Note: the PDK is modified. The flow below ran on ASAP7 with modified .lib files, in which the cells' delays, pin capacitances and power were randomly rescaled. The results are therefore not those of the original ASAP7. The other PDK files (.lef, .gds, wire RC) are unchanged.

==> src/rtl/mem_access_ctrl_pkg.sv <==
// Shared definitions for the memory access controller: state encoding,
// wait-counter sizing and the state-to-control-output decode.
package mem_access_ctrl_pkg;

    localparam int unsigned TIMEOUT_DEFAULT = 16;
    localparam int unsigned CNT_W           = 8;

    typedef enum logic [2:0] {
        IDLE,
        LOAD_MAR,
        RD_WAIT,
        RD_LATCH,
        WR_LOAD,
        WR_WAIT,
        DONE,
        ERR
    } state_e;

    typedef struct packed {
        logic mar_in;
        logic mdr_in;
        logic read;
        logic write;
        logic mem_en;
        logic busy;
        logic done;
        logic err;
    } ctrl_t;

    // Moore decode: the control word depends on the state alone.
    function automatic ctrl_t decode(input state_e s);
        ctrl_t c;
        c = '0;
        c.busy = (s != IDLE);
        unique case (s)
            LOAD_MAR: c.mar_in = 1'b1;
            RD_WAIT: begin
                c.mem_en = 1'b1;
                c.read   = 1'b1;
            end
            RD_LATCH: begin
                c.mdr_in = 1'b1;
                c.read   = 1'b1;
            end
            WR_LOAD: c.mdr_in = 1'b1;
            WR_WAIT: begin
                c.mem_en = 1'b1;
                c.write  = 1'b1;
            end
            DONE:    c.done = 1'b1;
            ERR:     c.err  = 1'b1;
            default: c = '0;
        endcase
        return c;
    endfunction

endpackage

==> src/rtl/mem_access_ctrl_wait_timer.sv <==
// Wait-state counter: cleared outside the wait states, counts cycles without
// an acknowledge, and flags when the last permitted wait cycle is reached.
module wait_timer
    import mem_access_ctrl_pkg::*;
#(
    parameter int unsigned TIMEOUT = TIMEOUT_DEFAULT
) (
    input  logic Clock,
    input  logic Clear,
    input  logic clr,
    input  logic en,
    output logic expired
);

    logic [CNT_W-1:0] cnt_q;
    logic [CNT_W-1:0] cnt_d;

    always_comb begin
        cnt_d = cnt_q;
        if (clr) begin
            cnt_d = '0;
        end else if (en) begin
            cnt_d = cnt_q + 1'b1;
        end
    end

    always_ff @(posedge Clock) begin
        if (Clear) begin
            cnt_q <= '0;
        end else begin
            cnt_q <= cnt_d;
        end
    end

    assign expired = (cnt_q == CNT_W'(TIMEOUT - 1));

endmodule

==> src/rtl/mem_access_ctrl.sv <==
// Memory access sequencer: drives MAR/MDR load enables and memory strobes
// for single read or write accesses, with wait-state timeout abort.
module mem_access_ctrl
    import mem_access_ctrl_pkg::*;
#(
    parameter int unsigned TIMEOUT = TIMEOUT_DEFAULT
) (
    input  logic Clock,
    input  logic Clear,
    input  logic start,
    input  logic rw,
    input  logic mem_ready,
    output logic MARin,
    output logic MDRin,
    output logic Read,
    output logic Write,
    output logic mem_en,
    output logic busy,
    output logic done,
    output logic err
);

    state_e state_q;
    state_e state_d;
    logic   rw_q;
    logic   rw_d;
    ctrl_t  ctrl_q;
    logic   in_wait;
    logic   expired;

    assign in_wait = (state_q == RD_WAIT) || (state_q == WR_WAIT);

    wait_timer #(
        .TIMEOUT(TIMEOUT)
    ) u_wait_timer (
        .Clock  (Clock),
        .Clear  (Clear),
        .clr    (!in_wait),
        .en     (in_wait && !mem_ready),
        .expired(expired)
    );

    // mem_ready is checked before expired so a late acknowledge still completes.
    always_comb begin
        state_d = state_q;
        rw_d    = rw_q;
        unique case (state_q)
            IDLE: begin
                if (start) begin
                    state_d = LOAD_MAR;
                    rw_d    = rw;
                end
            end
            LOAD_MAR: state_d = rw_q ? WR_LOAD : RD_WAIT;
            RD_WAIT: begin
                if (mem_ready) begin
                    state_d = RD_LATCH;
                end else if (expired) begin
                    state_d = ERR;
                end
            end
            RD_LATCH: state_d = DONE;
            WR_LOAD:  state_d = WR_WAIT;
            WR_WAIT: begin
                if (mem_ready) begin
                    state_d = DONE;
                end else if (expired) begin
                    state_d = ERR;
                end
            end
            DONE:    state_d = IDLE;
            ERR:     state_d = IDLE;
            default: state_d = IDLE;
        endcase
    end

    // Control word is registered with the state, so it always equals decode(state_q).
    always_ff @(posedge Clock) begin
        if (Clear) begin
            state_q <= IDLE;
            rw_q    <= 1'b0;
            ctrl_q  <= '0;
        end else begin
            state_q <= state_d;
            rw_q    <= rw_d;
            ctrl_q  <= decode(state_d);
        end
    end

    assign MARin  = ctrl_q.mar_in;
    assign MDRin  = ctrl_q.mdr_in;
    assign Read   = ctrl_q.read;
    assign Write  = ctrl_q.write;
    assign mem_en = ctrl_q.mem_en;
    assign busy   = ctrl_q.busy;
    assign done   = ctrl_q.done;
    assign err    = ctrl_q.err;

endmodule

==> config.mk <==
export PLATFORM = asap7
export DESIGN_NAME = mem_access_ctrl
export DESIGN_NICKNAME = d
export VERILOG_FILES = /design/src/rtl/mem_access_ctrl_pkg.sv /design/src/rtl/mem_access_ctrl_wait_timer.sv /design/src/rtl/mem_access_ctrl.sv
export SDC_FILE = /design/constraint.sdc
export NUM_CORES = 1
export LEC_CHECK = 0
export BC_NLDM_LIB_FILES = /design/modified/asap7sc7p5t_AO_RVT_FF_nldm_211120.lib /design/modified/asap7sc7p5t_INVBUF_RVT_FF_nldm_220122.lib /design/modified/asap7sc7p5t_OA_RVT_FF_nldm_211120.lib /design/modified/asap7sc7p5t_SIMPLE_RVT_FF_nldm_211120.lib /design/modified/asap7sc7p5t_SEQ_RVT_FF_nldm_220123.lib
export BUFFER_PORTS_ARGS = -buffer_cell BUFx2_ASAP7_75t_R
export CORE_MARGIN = 3
export CORE_UTILIZATION = 30
export CORNER = BC
export CTS_CLUSTER_SIZE = 20
export DETAILED_ROUTE_END_ITERATION = 6
export PLACE_DENSITY = 0.47
export SYNTH_ARGS = -nofsm -noshare
export SYNTH_HDL_FRONTEND = slang
export SYNTH_SLANG_ARGS = --single-unit
export TNS_END_PERCENT = 1
==> constraint.sdc <==
# times in ps, capacitances in fF
create_clock -name Clock -period 180 [get_ports Clock]
set_input_delay 18 -clock Clock [delete_from_list [all_inputs] [get_ports Clock]]
set_output_delay 18 -clock Clock [all_outputs]
set_load 1 [all_outputs]
==> asap7_excerpts/config.mk <==
# From asap7/config.mk (excerpt)
# The design's config.mk overrides what is set with ?=.
export DONT_USE_CELLS          = *x1p*_ASAP7* *xp*_ASAP7*
export DONT_USE_CELLS          += SDF* ICG*
export IO_PLACER_H             ?= M4
export IO_PLACER_V             ?= M5
export PLACE_DENSITY ?= 0.60
export MIN_ROUTING_LAYER       ?= M2
export MIN_CLK_ROUTING_LAYER   ?= M4
export MAX_ROUTING_LAYER       ?= M7
==> asap7_excerpts/tech.lef <==
# From asap7/lef/asap7_tech_1x_201209.lef (excerpt)
LAYER M1
  TYPE ROUTING ;
  DIRECTION VERTICAL ;
  PITCH 0.036 ;
  WIDTH 0.018 ;
END M1
LAYER M2
  TYPE ROUTING ;
  DIRECTION HORIZONTAL ;
  WIDTH 0.018 ;
  PITCH 0.045 0.036 ;
END M2
LAYER M3
  TYPE ROUTING ;
  DIRECTION VERTICAL ;
  PITCH 0.036 ;
  WIDTH 0.018 ;
END M3
LAYER M4
  TYPE ROUTING ;
  DIRECTION HORIZONTAL ;
  PITCH 0.048 ;
  WIDTH 0.024 ;
END M4
LAYER M5
  TYPE ROUTING ;
  DIRECTION VERTICAL ;
  PITCH 0.048 ;
  WIDTH 0.024 ;
END M5
LAYER M6
  TYPE ROUTING ;
  DIRECTION HORIZONTAL ;
  PITCH 0.064 ;
  WIDTH 0.032 ;
END M6
LAYER M7
  TYPE ROUTING ;
  DIRECTION VERTICAL ;
  PITCH 0.064 ;
  WIDTH 0.032 ;
  TYPE ROUTING ;
  DIRECTION VERTICAL ;
END M7
# From asap7/lef/asap7sc7p5t_28_R_1x_220121a.lef (excerpt)
SITE asap7sc7p5t
  CLASS CORE ;
  SIZE 0.054 BY 0.270 ;
END asap7sc7p5t
==> asap7_excerpts/setRC.tcl <==
# From asap7/setRC.tcl (excerpt)
# Resistance in kohm and capacitance in fF, per um of wire. Final timing uses extracted values instead.
set_layer_rc -layer M2 -resistance 4.62311E-02 -capacitance 1.84542E-01
set_layer_rc -layer M3 -resistance 3.63251E-02 -capacitance 1.53955E-01
set_layer_rc -layer M4 -resistance 2.03083E-02 -capacitance 1.89434E-01
set_layer_rc -layer M5 -resistance 1.93005E-02 -capacitance 1.71593E-01
set_layer_rc -layer M6 -resistance 1.18619E-02 -capacitance 1.76146E-01
set_layer_rc -layer M7 -resistance 1.25311E-02 -capacitance 1.47030E-01
set_wire_rc -signal -resistance 3.23151E-02 -capacitance 1.73323E-01
set_wire_rc -clock -resistance 5.13971E-02 -capacitance 1.44549E-01
==> asap7_excerpts/modified/cells.lib <==
/* modified .lib (not the original values) */
/* Excerpt of the modified library that the flow read. It holds, for a selection of cell families,
   the type with the most instances after synthesis of run 1. It also covers part of the worst setup
   path after layout of run 1. Delay tables are given for some arcs of that path, cut to the rows
   and columns near its slews and loads. Of an arc's conditions, only those that set its delay on
   the path are kept. Further tables are examples, with their first few index points only. All files
   have the units and conditions of the first. Other cells, attributes and tables are omitted. */
/* /design/modified/asap7sc7p5t_AO_RVT_FF_nldm_211120.lib (modified) */
library (asap7sc7p5t_AO_RVT_FF_nldm_211120) {
  delay_model : table_lookup;
  capacitive_load_unit (1,ff);
  leakage_power_unit : "1pW";
  time_unit : "1ps";
  voltage_unit : "1V";
  nom_voltage : 0.77;
  lu_table_template (delay_template_7x7_x1) {
    variable_1 : input_net_transition;
    variable_2 : total_output_net_capacitance;
  }
  cell (AO21x1_ASAP7_75t_R) {
    area : 0.08748;
    leakage_power () {
      value : 116.461;
    }
    pin (Y) {
      direction : output;
      function : "(A1 * A2) + (B)";
    }
    pin (A1) {
      direction : input;
      capacitance : 0.694409;
    }
    pin (A2) {
      direction : input;
      capacitance : 0.710274;
    }
    pin (B) {
      direction : input;
      capacitance : 0.710599;
    }
  }
  cell (AO221x2_ASAP7_75t_R) {
    area : 0.16038;
    pin (Y) {
      direction : output;
      function : "(A1 * A2) + (B1 * B2) + (C)";
      timing () {
        related_pin : "A1";
        timing_sense : positive_unate;
        timing_type : combinational;
        when : "(A2 * B1 * !B2 * !C)";
        cell_fall (delay_template_7x7_x1) {
          index_1 ("10, 20");
          index_2 ("5.76, 11.52, 23.04");
          values ( \
            "31.0426, 38.3289, 51.3459", \
            "32.633, 39.9093, 52.9305" \
          );
        }
      }
    }
    pin (A1) {
      direction : input;
      capacitance : 0.586817;
    }
    pin (A2) {
      direction : input;
      capacitance : 0.54816;
    }
    pin (B1) {
      direction : input;
      capacitance : 0.639104;
    }
    pin (B2) {
      direction : input;
      capacitance : 0.601587;
    }
    pin (C) {
      direction : input;
      capacitance : 0.598078;
    }
  }
}
/* /design/modified/asap7sc7p5t_INVBUF_RVT_FF_nldm_220122.lib (modified) */
library (asap7sc7p5t_INVBUF_RVT_FF_nldm_211120) {
  lu_table_template (delay_template_7x7_x1) {
    variable_1 : input_net_transition;
    variable_2 : total_output_net_capacitance;
  }
  power_lut_template (power_template_7x7_x1) {
    variable_1 : input_transition_time;
    variable_2 : total_output_net_capacitance;
  }
  cell (BUFx2_ASAP7_75t_R) {
    area : 0.0729;
    leakage_power () {
      value : 116.551;
    }
    pin (Y) {
      direction : output;
      function : "A";
      timing () {
        related_pin : "A";
        timing_sense : positive_unate;
        timing_type : combinational;
        cell_rise (delay_template_7x7_x1) {
          index_1 ("5, 10, 20");
          index_2 ("1.44, 2.88, 5.76");
          values ( \
            "13.3463, 15.7516, 20.0168", \
            "14.95, 17.3492, 21.6169", \
            "17.792, 20.1762, 24.4331" \
          );
        }
      }
    }
    pin (A) {
      direction : input;
      capacitance : 0.790548;
    }
  }
  cell (INVx1_ASAP7_75t_R) {
    area : 0.04374;
    leakage_power () {
      value : 32.9424;
    }
    pin (Y) {
      direction : output;
      function : "!A";
      timing () {
        related_pin : "A";
        timing_sense : negative_unate;
        timing_type : combinational;
        cell_rise (delay_template_7x7_x1) {
          index_1 ("5, 10");
          index_2 ("0.72, 1.44, 2.88");
          values ( \
            "4.58177, 6.32393, 9.73535", \
            "5.88563, 7.80744, 11.2035" \
          );
        }
      }
      internal_power () {
        related_pin : "A";
        rise_power (power_template_7x7_x1) {
          index_1 ("5, 10");
          index_2 ("0.72, 1.44");
          values ( \
            "0.165481, 0.17043", \
            "0.15933, 0.162308" \
          );
        }
      }
    }
    pin (A) {
      direction : input;
      capacitance : 0.670042;
    }
  }
}
/* /design/modified/asap7sc7p5t_OA_RVT_FF_nldm_211120.lib (modified) */
library (asap7sc7p5t_OA_RVT_FF_nldm_211120) {
  lu_table_template (delay_template_7x7_x1) {
    variable_1 : input_net_transition;
    variable_2 : total_output_net_capacitance;
  }
  cell (OAI21x1_ASAP7_75t_R) {
    area : 0.11664;
    leakage_power () {
      value : 86.9959;
    }
    pin (Y) {
      direction : output;
      function : "(!A1 * !A2) + (!B)";
      timing () {
        related_pin : "A1";
        timing_sense : negative_unate;
        timing_type : combinational;
        cell_rise (delay_template_7x7_x1) {
          index_1 ("5, 10");
          index_2 ("0.72, 1.44");
          values ( \
            "5.26063, 6.58263", \
            "6.29937, 7.60063" \
          );
        }
      }
    }
    pin (A1) {
      direction : input;
      capacitance : 1.37552;
    }
    pin (A2) {
      direction : input;
      capacitance : 1.1976;
    }
    pin (B) {
      direction : input;
      capacitance : 1.53057;
    }
  }
}
/* /design/modified/asap7sc7p5t_SIMPLE_RVT_FF_nldm_211120.lib (modified) */
library (asap7sc7p5t_SIMPLE_RVT_FF_nldm_250407) {
  lu_table_template (delay_template_7x7) {
    variable_1 : input_net_transition;
    variable_2 : total_output_net_capacitance;
  }
  power_lut_template (power_template_7x7) {
    variable_1 : input_transition_time;
    variable_2 : total_output_net_capacitance;
  }
  cell (AND2x2_ASAP7_75t_R) {
    area : 0.08748;
    cell_leakage_power : 101.442;
    leakage_power () {
      value : 101.442;
    }
    pin (Y) {
      direction : output;
      function : "(A * B)";
      timing () {
        related_pin : "A";
        timing_sense : positive_unate;
        timing_type : combinational;
        cell_rise (delay_template_7x7) {
          index_1 ("5, 10");
          index_2 ("1.44, 2.88");
          values ( \
            "9.23567, 10.8171", \
            "9.85213, 11.432" \
          );
        }
      }
      internal_power () {
        related_pin : "B";
        rise_power (power_template_7x7) {
          index_1 ("5, 10, 20");
          index_2 ("1.44, 2.88, 5.76");
          values ( \
            "1.17805, 1.21739, 1.25525", \
            "1.16023, 1.19462, 1.23632", \
            "1.13782, 1.15909, 1.20375" \
          );
        }
      }
    }
    pin (A) {
      direction : input;
      capacitance : 0.605114;
    }
    pin (B) {
      direction : input;
      capacitance : 0.617402;
    }
  }
  cell (NAND2x1_ASAP7_75t_R) {
    area : 0.08748;
    cell_leakage_power : 113.185;
    leakage_power () {
      value : 113.185;
    }
    pin (Y) {
      direction : output;
      function : "(!A) + (!B)";
    }
    pin (A) {
      direction : input;
      capacitance : 0.960292;
    }
    pin (B) {
      direction : input;
      capacitance : 0.961689;
    }
  }
  cell (NAND2x2_ASAP7_75t_R) {
    area : 0.1458;
    pin (Y) {
      direction : output;
      function : "(!A) + (!B)";
      timing () {
        related_pin : "B";
        timing_sense : negative_unate;
        timing_type : combinational;
        cell_rise (delay_template_7x7) {
          index_1 ("5, 10, 20");
          index_2 ("1.44, 2.88");
          values ( \
            "6.27912, 8.35807", \
            "7.84374, 9.94148", \
            "10.0686, 12.8352" \
          );
        }
      }
    }
    pin (A) {
      direction : input;
      capacitance : 1.86819;
    }
    pin (B) {
      direction : input;
      capacitance : 1.97737;
    }
  }
  cell (NOR2x1_ASAP7_75t_R) {
    area : 0.08748;
    cell_leakage_power : 94.4982;
    leakage_power () {
      value : 94.4982;
    }
    pin (Y) {
      direction : output;
      function : "(!A * !B)";
      timing () {
        related_pin : "A";
        timing_sense : negative_unate;
        timing_type : combinational;
        cell_rise (delay_template_7x7) {
          index_1 ("5, 10, 20");
          index_2 ("0.72, 1.44");
          values ( \
            "4.73646, 6.05516", \
            "5.58723, 6.94802", \
            "6.68329, 8.30574" \
          );
        }
      }
    }
    pin (A) {
      direction : input;
      capacitance : 1.22017;
    }
    pin (B) {
      direction : input;
      capacitance : 1.23669;
    }
  }
  cell (OR4x1_ASAP7_75t_R) {
    area : 0.10206;
    pin (Y) {
      direction : output;
      function : "(A) + (B) + (C) + (D)";
      timing () {
        related_pin : "C";
        timing_sense : positive_unate;
        timing_type : combinational;
        cell_fall (delay_template_7x7) {
          index_1 ("20, 40");
          index_2 ("0.72, 1.44, 2.88");
          values ( \
            "17.1563, 18.9329, 21.8531", \
            "19.0009, 20.8446, 23.8014" \
          );
        }
      }
    }
    pin (A) {
      direction : input;
      capacitance : 0.663499;
    }
    pin (B) {
      direction : input;
      capacitance : 0.619781;
    }
    pin (C) {
      direction : input;
      capacitance : 0.618457;
    }
    pin (D) {
      direction : input;
      capacitance : 0.636747;
    }
  }
  cell (OR4x2_ASAP7_75t_R) {
    area : 0.11664;
    cell_leakage_power : 137.893;
    leakage_power () {
      value : 137.893;
    }
    pin (Y) {
      direction : output;
      function : "(A) + (B) + (C) + (D)";
    }
    pin (A) {
      direction : input;
      capacitance : 0.663523;
    }
    pin (B) {
      direction : input;
      capacitance : 0.62011;
    }
    pin (C) {
      direction : input;
      capacitance : 0.6178;
    }
    pin (D) {
      direction : input;
      capacitance : 0.636012;
    }
  }
  cell (XNOR2x2_ASAP7_75t_R) {
    area : 0.16038;
    cell_leakage_power : 273.226;
    leakage_power () {
      value : 273.226;
    }
    pin (Y) {
      direction : output;
      function : "(A * B) + (!A * !B)";
      timing () {
        related_pin : "A";
        timing_sense : non_unate;
        timing_type : combinational;
        cell_rise (delay_template_7x7) {
          index_1 ("5, 10, 20");
          index_2 ("1.44, 2.88, 5.76");
          values ( \
            "13.6853, 15.1818, 17.8685", \
            "14.4479, 15.9479, 18.6319", \
            "15.7825, 17.2806, 19.9716" \
          );
        }
      }
    }
    pin (A) {
      direction : input;
      capacitance : 1.09306;
    }
    pin (B) {
      direction : input;
      capacitance : 1.02448;
    }
  }
}
/* /design/modified/asap7sc7p5t_SEQ_RVT_FF_nldm_220123.lib (modified) */
library (asap7sc7p5t_SEQ_RVT_FF_nldm_220123) {
  lu_table_template (delay_template_7x7) {
    variable_1 : input_net_transition;
    variable_2 : total_output_net_capacitance;
  }
  power_lut_template (passive_power_template_7x1) {
    variable_1 : input_transition_time;
  }
  cell (DFFHQNx1_ASAP7_75t_R) {
    area : 0.2916;
    leakage_power () {
      value : 313.452;
    }
    pin (QN) {
      direction : output;
      function : "IQN";
      timing () {
        related_pin : "CLK";
        timing_sense : non_unate;
        timing_type : rising_edge;
        cell_fall (delay_template_7x7) {
          index_1 ("20, 40");
          index_2 ("0.72, 1.44, 2.88");
          values ( \
            "40.1071, 44.0364, 50.3854", \
            "44.4325, 48.3497, 54.6973" \
          );
        }
      }
    }
    pin (CLK) {
      direction : input;
      capacitance : 0.610752;
      internal_power () {
        when : "(!D * !QN)";
        fall_power (passive_power_template_7x1) {
          index_1 ("5, 10");
          values ( \
            "0.82483, 0.818172" \
          );
        }
      }
    }
    pin (D) {
      direction : input;
      capacitance : 0.726979;
    }
    ff (IQN,IQNN) {
      clocked_on : "CLK";
      next_state : "!D";
    }
  }
}
(results with the modified .lib)
# After elaboration in Yosys (flattened, before gate mapping)
# Cells that the tools add are included.
# totals
ff_bits,20
inputBits,5
output_inout_bits,8
elab_cells,55
# classes
add_sub_neg,1
n_eq_ne,15
n_mux,13
bitwise_logic,2
n_reduce_logical,13
# ops
operator,n
"== test 3 bit, second input constant",8
case mux 3 bit (7 select lines),1
2-to-1 mux 3 bit,5
"== test 3 x 2 -> 1 bit, second input constant",4
OR reduction 2 bit,6
"adder 8 x 1 -> 8 bit, second input constant",1
"== test 8 x 4 -> 1 bit, second input constant",1
2-to-1 mux 1 bit,7
OR reduction 7 bit,1
"== test 3 x 1 -> 1 bit, second input constant",2
zero test 3 bit,1
nonzero test 3 bit,1
inverter 1 bit,2
AND reduction 2 bit,1
logical AND 1 bit,1
zero test 1 bit,1
logical OR 1 bit,1

# Longest topological paths before layout
# Gate-level depths: netlist of run 1.
# logic_depth
word_depth,8
ltp_mapped,6
ltp_nobuf,5

# Hierarchy
# A second synthesis of run 1 with hierarchy kept.
# hier_totals
cells_unflattened,107
hier_area_um2,14.405
# by_module_without_submodules
mod,n_inst,cells_each,area_each_um2,seq_area_each_um2
mem_access_ctrl,1,70,9.156,3.499
wait_timer,1,37,5.249,2.333

# Least setup slack after synthesis of run 1
# No wires, ideal clock.
# synth_timing
path_type,register to register
start,reg u_wait_timer.cnt_q[0]
end,reg ctrl_q (netlist bit MDRin)
setup_time_ps,16.8
t_arrival_ps,155.4
required_time_ps,163.2
slack_ps,7.8
path_stages_with_launch,6
path_buffers,0
period_less_slack_ps,172.2
cell_sequence,DFFHQNx1 -> OR4x1 -> OR5x2 -> AO221x2 -> OR4x2 -> NAND2x2
# synth_between
elab_chain_len,7
word_cells_on_any_way,9
classes_between,eq/ne: 3; mux: 5; reduce/logical: 1
# synth_lines
item,line_no,rtl
"start, declared",mem_access_ctrl_wait_timer.sv:15,logic [CNT_W-1:0] cnt_q;
"start signal, assigned",mem_access_ctrl_wait_timer.sv:31,cnt_q <= cnt_d;
== test 8 x 4 -> 1 bit (*),mem_access_ctrl_wait_timer.sv:35,assign expired = (cnt_q == CNT_W'(TIMEOUT - 1));
2-to-1 mux 3 bit (*),"mem_access_ctrl.sv:58, mem_access_ctrl.sv:67",
2-to-1 mux 3 bit (on tied branches),"mem_access_ctrl.sv:56, mem_access_ctrl.sv:65",
case mux 3 bit (7 select lines) (*),mem_access_ctrl.sv:47,unique case (state_q)
== test 3 bit or == test 3 x 2 -> 1 bit (tied branches),mem_access_ctrl_pkg.sv:35,unique case (s)
OR reduction 2 bit (no source line) (*),--,
2-to-1 mux 1 bit (*),mem_access_ctrl_pkg.sv:35,
"end signal, assigned",mem_access_ctrl.sv:86,ctrl_q <= decode(state_d);
"end, declared",mem_access_ctrl.sv:27,ctrl_t ctrl_q;
# Every way passes the cells marked *; elsewhere a longest branch is shown, timed or not.
# A chain may end at the register's enable or synchronous reset.

# Worst setup path in the final report of run 1
# layout_timing
start,reg u_wait_timer.cnt_q[2]
end,reg ctrl_q (netlist bit MDRin)
# The elaborated chain is that of the path after synthesis.

# Cells and area after synthesis of run 1, for the excerpt's cell types
# synth_cell_usage
cell,n,area_um2
DFFHQNx1,20,5.832
INVx1,20,0.875
AND2x2,10,0.875
AO21x1,7,0.612
OAI21x1,4,0.467
NOR2x1,4,0.350
XNOR2x2,3,0.481
NAND2x1,3,0.262
AO221x2,2,0.321
OR4x2,2,0.233
BUFx2,2,0.146
NAND2x2,1,0.146
OR4x1,1,0.102
other types (18),26,3.164
total,105,13.866

# Slew, load and delay along the final worst setup path of run 1
# Extracted parasitics: loads include the wires, and delays are computed at the effective capacitance, not at the whole load.
# layout_path_start
path_type,register to register
launch_clock_arrival_ps,39.3
# layout_arcs
cell,pins,edge_in_out,input_wire_delay_ps,input_slew_ps,load_cap_fF,arc_delay_ps
DFFHQNx1,CLK->QN,rise->fall,0.0,31.4,2.73,52.0
OR4x1,C->Y,fall->fall,0.2,26.8,2.60,21.8
OR5x2,E->Y,fall->fall,0.2,12.5,4.87,29.2
AO221x2,A1->Y,fall->fall,0.5,15.4,6.34,32.4
OR4x2,C->Y,fall->fall,0.2,21.4,2.07,21.9
NAND2x2,B->Y,fall->rise,0.2,8.6,0.78,6.5
# layout_capture
t_arrival_ps,204.5
required_time_ps,211.6
slack_ps,7.1

(results with the modified .lib)
==> results of run 1 <==
[per-layer routing]
| layer | GRT usage | up-vias | routed length (um) |
|---|---|---|---|
| M1 | - | 393 | - |
| M2 | 0.0429 | 484 | 108 |
| M3 | 0.0317 | 37 | 106 |
| M4 | 0.0104 | 11 | 20 |
| M5 | 0.00958 | 0 | 13 |
| M6 | 0 | 0 | 0 |
| M7 | 0 | - | 0 |
[worst max-delay path, stage by stage, from the launching register on]
cell      delay, ps
DFFHQNx1         52
OR4x1            22
OR5x2            29
AO221x2          32
OR4x2            22
NAND2x2           6
[through the flow]
| step | utilization | total power (W) | instance area, um^2 | hold slack (ps) |
|---|---|---|---|---|
| 2_1_floorplan | - | 0.000319 | 13.9 | 11.9 |
| 6_report | 0.386 | 0.000450 | 16.9 | 1.55 |
| 4_1_cts | 0.386 | 0.000454 | 16.9 | 1.76 |
| 3_5_place_dp | 0.374 | 0.000348 | 16.3 | 36.1 |
| 5_1_grt | 0.386 | 0.000464 | 16.9 | 0.793 |
| 3_3_place_gp | 0.374 | 0.000349 | 16.3 | 36.1 |
[flip-flops by register name, indices dropped and copies added, names as in the netlist]
name                cells
MARin                   1
MDRin                   1
Read                    1
Write                   1
busy                    1
done                    1
err                     1
mem_en                  1
rw_q                    1
state_q                 3
u_wait_timer.cnt_q      8
[timing repair]
action | in CTS | in global routing
setup endpoints to repair | 0 | 0
hold buffers | 3 | 0
endpoints found under the hold margin | 7 | 0
[worst min path at each step]
stage | end | depth (start not counted) | startpoint
2_1_floorplan | busy | 1 | Clear
3_3_place_gp | busy | 2 | Clear
3_5_place_dp | busy | 2 | Clear
4_1_cts | busy | 3 | Clear
5_1_grt | busy | 3 | Clear
6_report | busy | 3 | Clear
[cells by family after synthesis]
kind of cell,synth area share
buf+inv,0.0778
xor+xnor,0.0463
flops,0.421
compound gates,0.206
simple gates,0.249
[placed cells by master (no fill, tap or decap), types with 2 or more instances in the layout]
master / Yosys / layout
OR4x2: 2 / 2
OA211x2: 3 / 3
AO221x2: 2 / 2
OR3x1: 2 / 2
OAI21x1: 4 / 4
AND3x1: 4 / 4
AOI211x1: 2 / 2
AND2x2: 10 / 10
BUFx3: 0 / 4
INVx1: 20 / 20
BUFx2: 2 / 18
DFFHQNx1: 20 / 20
NAND2x1: 3 / 3
XNOR2x2: 3 / 3
AO21x1: 7 / 7
NOR2x1: 4 / 4
AND4x1: 2 / 2
[area by class of cell]
class                      instances  share of cell area
multi-input combinational         62               0.412
clock buffer                       3              0.0130
inverter                          21              0.0553
clock inverter                     1             0.00519
timing repair buffer              19              0.0856
sequential                        20               0.346
tap                               48              0.0830
[where the power goes]
part | switching [W] | total [W] | internal [W]
Clock | 0.0000651 | 0.000108 | 0.0000426
Sequential | 0.0000103 | 0.000223 | 0.000212
Combinational | 0.0000517 | 0.000119 | 0.0000677
Total | 0.000127 | 0.000450 | 0.000322
==> qor.txt, run 1 <==
Status -> finished clean
Pre-CTS setup slack -> 6.32 ps
Crit path to -> MDRin
Period utilization -> 0.960
Synth Instances -> 105
Critical Path AT -> 205 ps
Post-route insts no fill -> 174
Hold WC Path Type -> input port to flip-flop
Worst EP required -> 212 ps
Crit Path Class -> flip-flop to flip-flop
Antenna cells -> 0
Top Ports -> 13
Worst Skew -> 3.72 ps
Ys async rst share -> 0
Leading area contributor after synthesis -> DFFHQNx1
Share of layout cells above drive strength 1 -> 0.429
Die span in x -> 12.8 um
Filler instances -> 217
Slew @ Worst Pin -> 49.0 ps
RSZ-0062 raised after global routing -> false
Netlist cell types -> 31
Initial DRC count -> 29
Post-CTS resize count -> 0
Largest net degree at the start of global routing -> 13
Clk buf depth -> 2
GP Congestion -> 0.468
CTS sink count -> 20
Max_cap viols -> 0
Max_slew headroom -> 0.847
Power per Cell Area -> 26700 mW/mm^2
Mean number of vias per cell -> 5.32
Worst Setup Slack, final -> 7.13 ps
DRT Wirelength -> 248 um
Fmax -> 5780 MHz
Die Area -> 164 um^2
# rows -> 24
Vert. Die Dim -> 12.8 um
Initial Utilization -> 0.317
FF/Latch Area -> 5.83 um^2
GRT overflow -> 0
Top cells by area, synth -> DFFHQNx1 (42%), AND2x2 (6.3%), INVx1 (6.3%), AO21x1 (4.4%), XNOR2x2 (3.5%)
DPL Wire Length -> 197 um
WL/cell -> 1.43 um
R2r setup slk -> 7 ps
Worst Reg-to-Reg Cells -> 5
Root Driver -> BUFx2
Dpl cells -> 167
Post-synth top area share -> 0.421
Most instantiated cells after synthesis -> DFFHQNx1 (20), INVx1 (20), AND2x2 (10), AO21x1 (7)
Vias in the first global route -> 823
Hold Fails Final Rpt -> 0
Critical Path End Type -> flip-flop
Register area share after synthesis -> 0.421
Reg-to-Reg End -> MDRin
Syn nets -> 110
Maximum vdd drop -> 0.00392 V
# nets final -> 132
Avg Inst Size Synth -> 0.132 um^2
Port buffer count -> 12
Leak Pwr -> 15.7 nW
Startpoint types -> flip-flop
ANT nets after route -> 0
Core outline area -> 43.7 um^2
Area of the multi-input gates -> 6.95 um^2
DRC -> 0
Slew Viols, Final -> 0
# H-tree levels -> 1
#FFs+latches synth -> 20
Cts bufs inserted -> 3
Crit path from -> u_wait_timer.cnt_q[2]
Post-route minimum period -> 173 ps
Clock Pin Slew Worst Setup and Hold Paths -> 33 ps
Post-CTS Setup Bufs -> 0
Pre-antenna DRT Iters -> 2
Vias -> 925
Tot GR Track Use -> 0.0192
Setup TNS -> 0 ps
CTS tree -> built
First-pass GRT wire length -> 399 um
Yosys warns -> 1
Worst reg2reg path startpoint -> u_wait_timer.cnt_q[2]
Syn-to-layout area delta -> 21.7%
Main synth FF type -> DFFHQNx1
Clock Latency Late Sink -> 39 ps
Max FO, Critical Path -> 6
Final setup vio count -> 0
Mapped Area -> 13.9 um^2
(Power assumes the default switching activity.)
==> inputs of run 2 (changes only) <==
CELL_PAD_IN_SITES_DETAIL_PLACEMENT = 1   (was default)
CELL_PAD_IN_SITES_GLOBAL_PLACEMENT = 1   (was default)
PLACE_DENSITY = 0.57   (was 0.47)
SYNTH_HIERARCHICAL = 1   (was default)
SYNTH_MINIMUM_KEEP_SIZE = 0   (was default)
clock period = 150 ps   (was 180 ps; I/O delays follow)
(results with the modified .lib)
==> run 2 against run 1 <==
  * The flow now finishes with violations (setup timing)
  * Design area rose by 14%
  * Worst hold slack improved by 2.4 ps
  * Sequential power increased by 13%
  * Combinational power rose by 44%
  * Register-to-register slack worse by 24 ps
  * Setup slack worse by 24 ps
  * Utilization rose by 4.7 points
  * Fmax rose by 3.7%
  * Wire length rose by 17%
==> qor.txt, run 2 <==
Status -> complete, but fails checks
Failing checks -> setup timing
Leak Pwr -> 18.7 nW
DPL Wire Length -> 239 um
Max_slew headroom -> 0.878
Post-route minimum period -> 167 ps
Top Ports -> 13
Crit path from -> u_wait_timer/cnt_q[0]
Startpoint types -> flip-flop
Mean number of vias per cell -> 5.35
Worst Setup Slack, final -> -16.8 ps
Slowest cell on crit path -> DFFHQNx2
Period utilization -> 1.11
Synth Instances -> 107
GRT overflow -> 0
Worst reg2reg path startpoint -> u_wait_timer/cnt_q[0]
Max_cap viols -> 0
Hold Crit Start -> start
Cts bufs inserted -> 3
# rows -> 24
RSZ-0062 raised after global routing -> true
Filler instances -> 289
Leading area contributor after synthesis -> DFFHQNx1
Dpl cells -> 183
FF/Latch Area -> 5.86 um^2
CTS tree -> built
Largest net degree at the start of global routing -> 14
Most common cell after layout, fill and taps aside -> BUFx2
WL/cell -> 1.51 um
Post-route insts no fill -> 192
Slew @ Worst Pin -> 39.0 ps
Pre-antenna DRT Iters -> 2
DRT Wirelength -> 289 um
Total power -> 0.000591 W
Vert. Die Dim -> 12.9 um
Initial Utilization -> 0.324
Tot GR Track Use -> 0.0227
Biggest register -> u_wait_timer/cnt_q
Final setup vio count -> 11
Cells along the critical path -> OR4x1, INVx2, AND5x2, OA21x2, OA222x2, AND4x1, AO32x2
First-pass GRT wire length -> 486 um
Largest registers -> u_wait_timer/cnt_q: 8 flops, state_q: 3 flops
Syn-to-layout area delta -> 33.4%
Maximum vdd drop -> 0.00459 V
Worst slack on hold paths -> 3.92 ps
Power per Cell Area -> 30700 mW/mm^2
Netlist cell types -> 30
Syn nets -> 112
Register area share after synthesis -> 0.405
Crit Path Class -> flip-flop to flip-flop
Mapped Area -> 14.4 um^2
CP Buf/Inv Count -> 1
Most frequent cells in the layout -> BUFx2 (20), DFFHQNx1 (18), BUFx3 (15)
Die span in x -> 12.9 um
Yosys warns -> 33
Avg Inst Size Synth -> 0.135 um^2
Antenna cells -> 0
CTS sink count -> 20
Fmax -> 6000 MHz
Worst path max stage delay -> 51 ps
CP delay by family, top -> simple AND/OR/NAND/NOR gates
Vias -> 1027
#FFs+latches synth -> 20
Initial DRC count -> 5
Vias in the first global route -> 1047
Worst Skew -> 3.13 ps
Clk buf depth -> 2
Core outline area -> 44.4 um^2
Top cells by area, synth -> DFFHQNx1 (40%), AND2x2 (6.1%), OA21x2 (5.0%), AND3x1 (4.9%), INVx1 (4.6%)
Port buffer count -> 12
# nets final -> 150
Die Area -> 167 um^2
Main synth FF type -> DFFHQNx1
Clock Pin Slew Worst Setup and Hold Paths -> 30 ps
Cell with the most instances after synthesis -> DFFHQNx1
Max FO, Critical Path -> 4
Post-synth top area share -> 0.405
# H-tree levels -> 1
GP Congestion -> 0.465
Max reg flops -> 8
Hold Fails Final Rpt -> 0
Worst EP required -> 181 ps
Root Driver -> BUFx2
Ys async rst share -> 0
Most instantiated cells after synthesis -> DFFHQNx1 (20), INVx1 (15), AND2x2 (10), AND3x1 (8), OA21x2 (7)
Critical Path End Type -> flip-flop
Pre-CTS setup slack -> -19.7 ps
Share of layout cells above drive strength 1 -> 0.556
DRC -> 0
Hold WC Path Type -> input port to flip-flop
Area of the multi-input gates -> 7.96 um^2
Clock Latency Late Sink -> 39 ps
Slew Viols, Final -> 0
Critical Path AT -> 198 ps
ANT nets after route -> 0
## run 2: changes by cell type after synthesis, moves of 3 or more
cell     delta
XNOR2x2     -3
NAND2x1     +3
OR4x1       +3
AO21x1      -6
OA21x2      +6
INVx1       -5
AND3x1      +4
## run 2: per-layer routing
layer	track usage	routed length, um	vias up
M1	-	-	445
M2	0.0533	134	548
M3	0.0398	128	27
M4	0.00980	19	7
M5	0.00803	6	0
M6	0	0	0
M7	0	0	-
## run 2: worst paths after layout
check	depth (start not counted)	slack, ps	endpoint
worst max-delay path	7	-17	mem_en
worst min-delay path	4	4	MARin
worst max register to register	7	-17	mem_en
worst min register to register	2	50	u_wait_timer/cnt_q[5]
## run 2: power breakdown
| group | leakage (nW) | internal [W] | total, W | switching, W |
|---|---|---|---|---|
| logic | 11.3 | 0.000106 | 0.000171 | 0.0000643 |
| clock network | 0.379 | 0.0000963 | 0.000170 | 0.0000732 |
| registers | 7.00 | 0.000245 | 0.000251 | 0.00000574 |
| total | 18.7 | 0.000448 | 0.000591 | 0.000143 |
## run 2: logic make-up (layout without fill, tap and decap cells)
group | Yosys count | count (layout) | share of synthesized area
AND/OR/NAND/NOR | 45 | 45 | 0.300
AO/OA/AOI/OAI | 22 | 22 | 0.202
flip-flops | 20 | 20 | 0.405
buffers and inverters | 17 | 54 | 0.0597
XOR/XNOR | 3 | 3 | 0.0334
## run 2: worst reg2reg max path, stage by stage (launching register included)
cell and delay, ps:
DFFHQNx2 51, OR4x1 19, INVx2 6, AND5x2 18
OA21x2 12, OA222x2 20, AND4x1 16, AO32x2 19
## run 2: final cells by class
cell class	instances	area share
repair buffers	34	0.148
inverters	16	0.0395
well taps	48	0.0728
multi-input cells	70	0.414
clock buffers	4	0.0205
flip-flops and latches	20	0.305
## run 2: through the flow
step | setup TNS [ps] | area [um^2] | util
finish | -76.9 | 19.2 | 0.432
global route | -161 | 19.2 | 0.432
CTS | -78.9 | 19.1 | 0.431
detailed placement | -112 | 18.3 | 0.412
global placement | -113 | 18.3 | 0.412
floorplan | -296 | 14.6 | -
## run 2: repair_timing
item	in CTS	in global routing
pin swaps	4	3
hold buffers	5	0
setup endpoints to repair	13	15
endpoints found under the hold margin	8	0
setup buffers	0	0
gates resized for setup	3	3
==> inputs of run 3 (changes only) <==
ABC_AREA = 1   (was default)
(results with the modified .lib)
==> run 3 against run 2 <==
  * The flow now finishes without violations
  * Design area increased by 3.7%
  * Clock power about the same
  * Final cell count increased by 6.3%
  * Flip-flop and latch count unchanged
  * Worst hold slack got worse by 1.3 ps
  * First-iteration DRC count increased to 3.4 times the previous value
  * Combinational power increased by 39%
  * Die area increased by 4.5%
  * Via count decreased by 2.1%
  * Global-route usage decreased by 0.19 points
  * Power increased by 15%
  * Largest power group unchanged
==> qor.txt, run 3 <==
Port buffer count -> 12
First-pass GRT wire length -> 485 um
Core outline area -> 48.5 um^2
Hold Fails Final Rpt -> 0
Syn-to-layout area delta -> 27.6%
Maximum vdd drop -> 0.00647 V
Leak Pwr -> 19.5 nW
Pre-CTS setup slack -> -1.30 ps
WL/cell -> 1.39 um
Critical Path End Type -> flip-flop
Most instantiated cells after synthesis -> INVx1 (22), DFFHQNx1 (20), NOR2x1 (12), NAND2x1 (10), OAI21x1 (10)
# rows -> 25
#FFs+latches synth -> 20
Vias -> 1005
Setup TNS -> 0 ps
Status -> finished clean
Leading area contributor after synthesis -> DFFHQNx1
R2r setup slk -> 0.02 ps
Top Ports -> 13
RSZ-0062 raised after global routing -> true
Hold Path End -> rw_q
Tot GR Track Use -> 0.0208
Startpoint types -> flip-flop
Mean number of vias per cell -> 4.93
Hold WC Path Type -> input port to flip-flop
# H-tree levels -> 1
Vias in the first global route -> 1070
# nets final -> 160
Cells along the critical path -> AND3x4, OAI21x1, INVx2, NAND2x1, NOR3x1, AND2x2, NOR2x2
Critical Path AT -> 182 ps
Max FO, Critical Path -> 6
Synth Instances -> 123
Period utilization -> 1.00
Worst Reg-to-Reg Cells -> 7
Initial Utilization -> 0.322
Ys async rst share -> 0
Main synth FF type -> DFFHQNx1
CP Buf/Inv Count -> 1
Die span in x -> 13.2 um
CP delay by family, top -> flip-flops
Power per Cell Area -> 34200 mW/mm^2
Worst reg2reg path startpoint -> state_q[2]
Hold Crit Start -> rw
DRC -> 0
ANT nets after route -> 0
Yosys warns -> 33
CTS sink count -> 20
Worst EP required -> 182 ps
Crit Path Class -> flip-flop to flip-flop
Initial DRC count -> 17
Largest registers -> u_wait_timer/cnt_q: 8 flops, state_q: 3 flops
Final setup vio count -> 0
Register area share after synthesis -> 0.373
Netlist cell types -> 24
Cell with the most instances after synthesis -> INVx1
Fmax -> 6670 MHz
DPL Wire Length -> 248 um
Vert. Die Dim -> 13.2 um
Slew @ Worst Pin -> 40.9 ps
Most frequent cells in the layout -> INVx1 (21), DFFHQNx1 (17), BUFx2 (17)
Slowest cell on crit path -> DFFHQNx2
Clock Latency Late Sink -> 39 ps
Mapped Area -> 15.6 um^2
Pre-antenna DRT Iters -> 2
Post-route minimum period -> 150 ps
Syn nets -> 128
Share of layout cells above drive strength 1 -> 0.461
GRT overflow -> 0
CTS tree -> built
Hold Crit Depth -> 3
Clock Pin Slew Worst Setup and Hold Paths -> 30 ps
Die Area -> 175 um^2
Avg Inst Size Synth -> 0.127 um^2
Slew Viols, Final -> 0
Max_cap viols -> 0
Max reg flops -> 8
Worst Setup Slack, final -> 0.0159 ps
Biggest register -> u_wait_timer/cnt_q
Max_slew headroom -> 0.872
Post-CTS Setup Bufs -> 0
Worst path max stage delay -> 66 ps
Post-synth top area share -> 0.373
Reg-to-Reg End -> u_wait_timer/cnt_q[7]
Largest net degree at the start of global routing -> 12
Top cells by area, synth -> DFFHQNx1 (37%), OAI21x1 (7.5%), NOR2x1 (6.7%), NOR2x2 (6.5%), INVx1 (6.2%)
Clk buf depth -> 2
Cts bufs inserted -> 3
Worst Skew -> 3.20 ps
DRT Wirelength -> 284 um
Root Driver -> BUFx2
Antenna cells -> 0
GP Congestion -> 0.478
Most common cell after layout, fill and taps aside -> INVx1
-- run 3: logic make-up (layout without fill, tap and decap cells) --
logic type      count (synthesis)  in the layout  share of synthesized area
buf+inv                        27             58                     0.0840
flops                          20             20                      0.373
compound gates                 20             20                      0.159
simple gates                   56             56                      0.384
-- run 3: power breakdown --
part	switching, W	total [W]	internal, W
combinational	0.000111	0.000237	0.000126
sequential	0.0000122	0.000273	0.000260
clock	0.0000750	0.000171	0.0000965
total	0.000199	0.000681	0.000483
-- run 3: worst min-delay path, cell delays in order --
cell and delay, ps:
BUFx2 11, OR4x1 15, OA211x2 16
-- run 3: worst max path at each step --
| stage | startpoint | end | slack, ps | cells past startpoint |
|---|---|---|---|---|
| finish | state_q[2] | u_wait_timer/cnt_q[7] | 0.02 | 7 |
| global route | state_q[2] | u_wait_timer/cnt_q[7] | -4 | 7 |
| CTS | state_q[0] | u_wait_timer/cnt_q[7] | -0.2 | 8 |
| detailed placement | state_q[0] | u_wait_timer/cnt_q[7] | -1 | 8 |
| global placement | state_q[2] | u_wait_timer/cnt_q[5] | 0.5 | 8 |
| floorplan | state_q[2] | u_wait_timer/cnt_q[5] | -5 | 8 |
-- run 3: final cells by class --
class | count | area [um^2]
fill | 313 | 28.5
multi-input combinational | 76 | 8.66
sequential | 20 | 5.88
timing repair buffer | 27 | 2.22
tap | 50 | 1.46
inverter | 27 | 1.33
clock buffer | 4 | 0.394
-- run 3: metal layers --
layer,wire length [um],global-route usage,vias to the layer above
M7,0,0,-
M1,-,-,445
M4,10,0.00671,10
M5,12,0.00728,0
M6,0,0,0
M3,122,0.0376,22
M2,138,0.0493,528
-- run 3: per-stage QoR --
step | area [um^2] | util | total power [W] | hold slack, ps | cells
floorplan | 15.8 | - | 0.000457 | 8.25 | 123
global placement | 19.3 | 0.398 | 0.000517 | 30.3 | 198
detailed placement | 19.3 | 0.398 | 0.000518 | 30.1 | 198
CTS | 19.9 | 0.411 | 0.000685 | 1.77 | 204
global route | 19.9 | 0.411 | 0.000700 | 1.50 | 204
finish | 19.9 | 0.411 | 0.000681 | 2.62 | 204
-- run 3: repair_timing --
action / in CTS / in global routing
resized for setup: 1 / 2
pin swaps: 5 / 1
hold endpoints to repair: 2 / 0
hold buffers: 2 / 0
setup endpoints to repair: 4 / 9
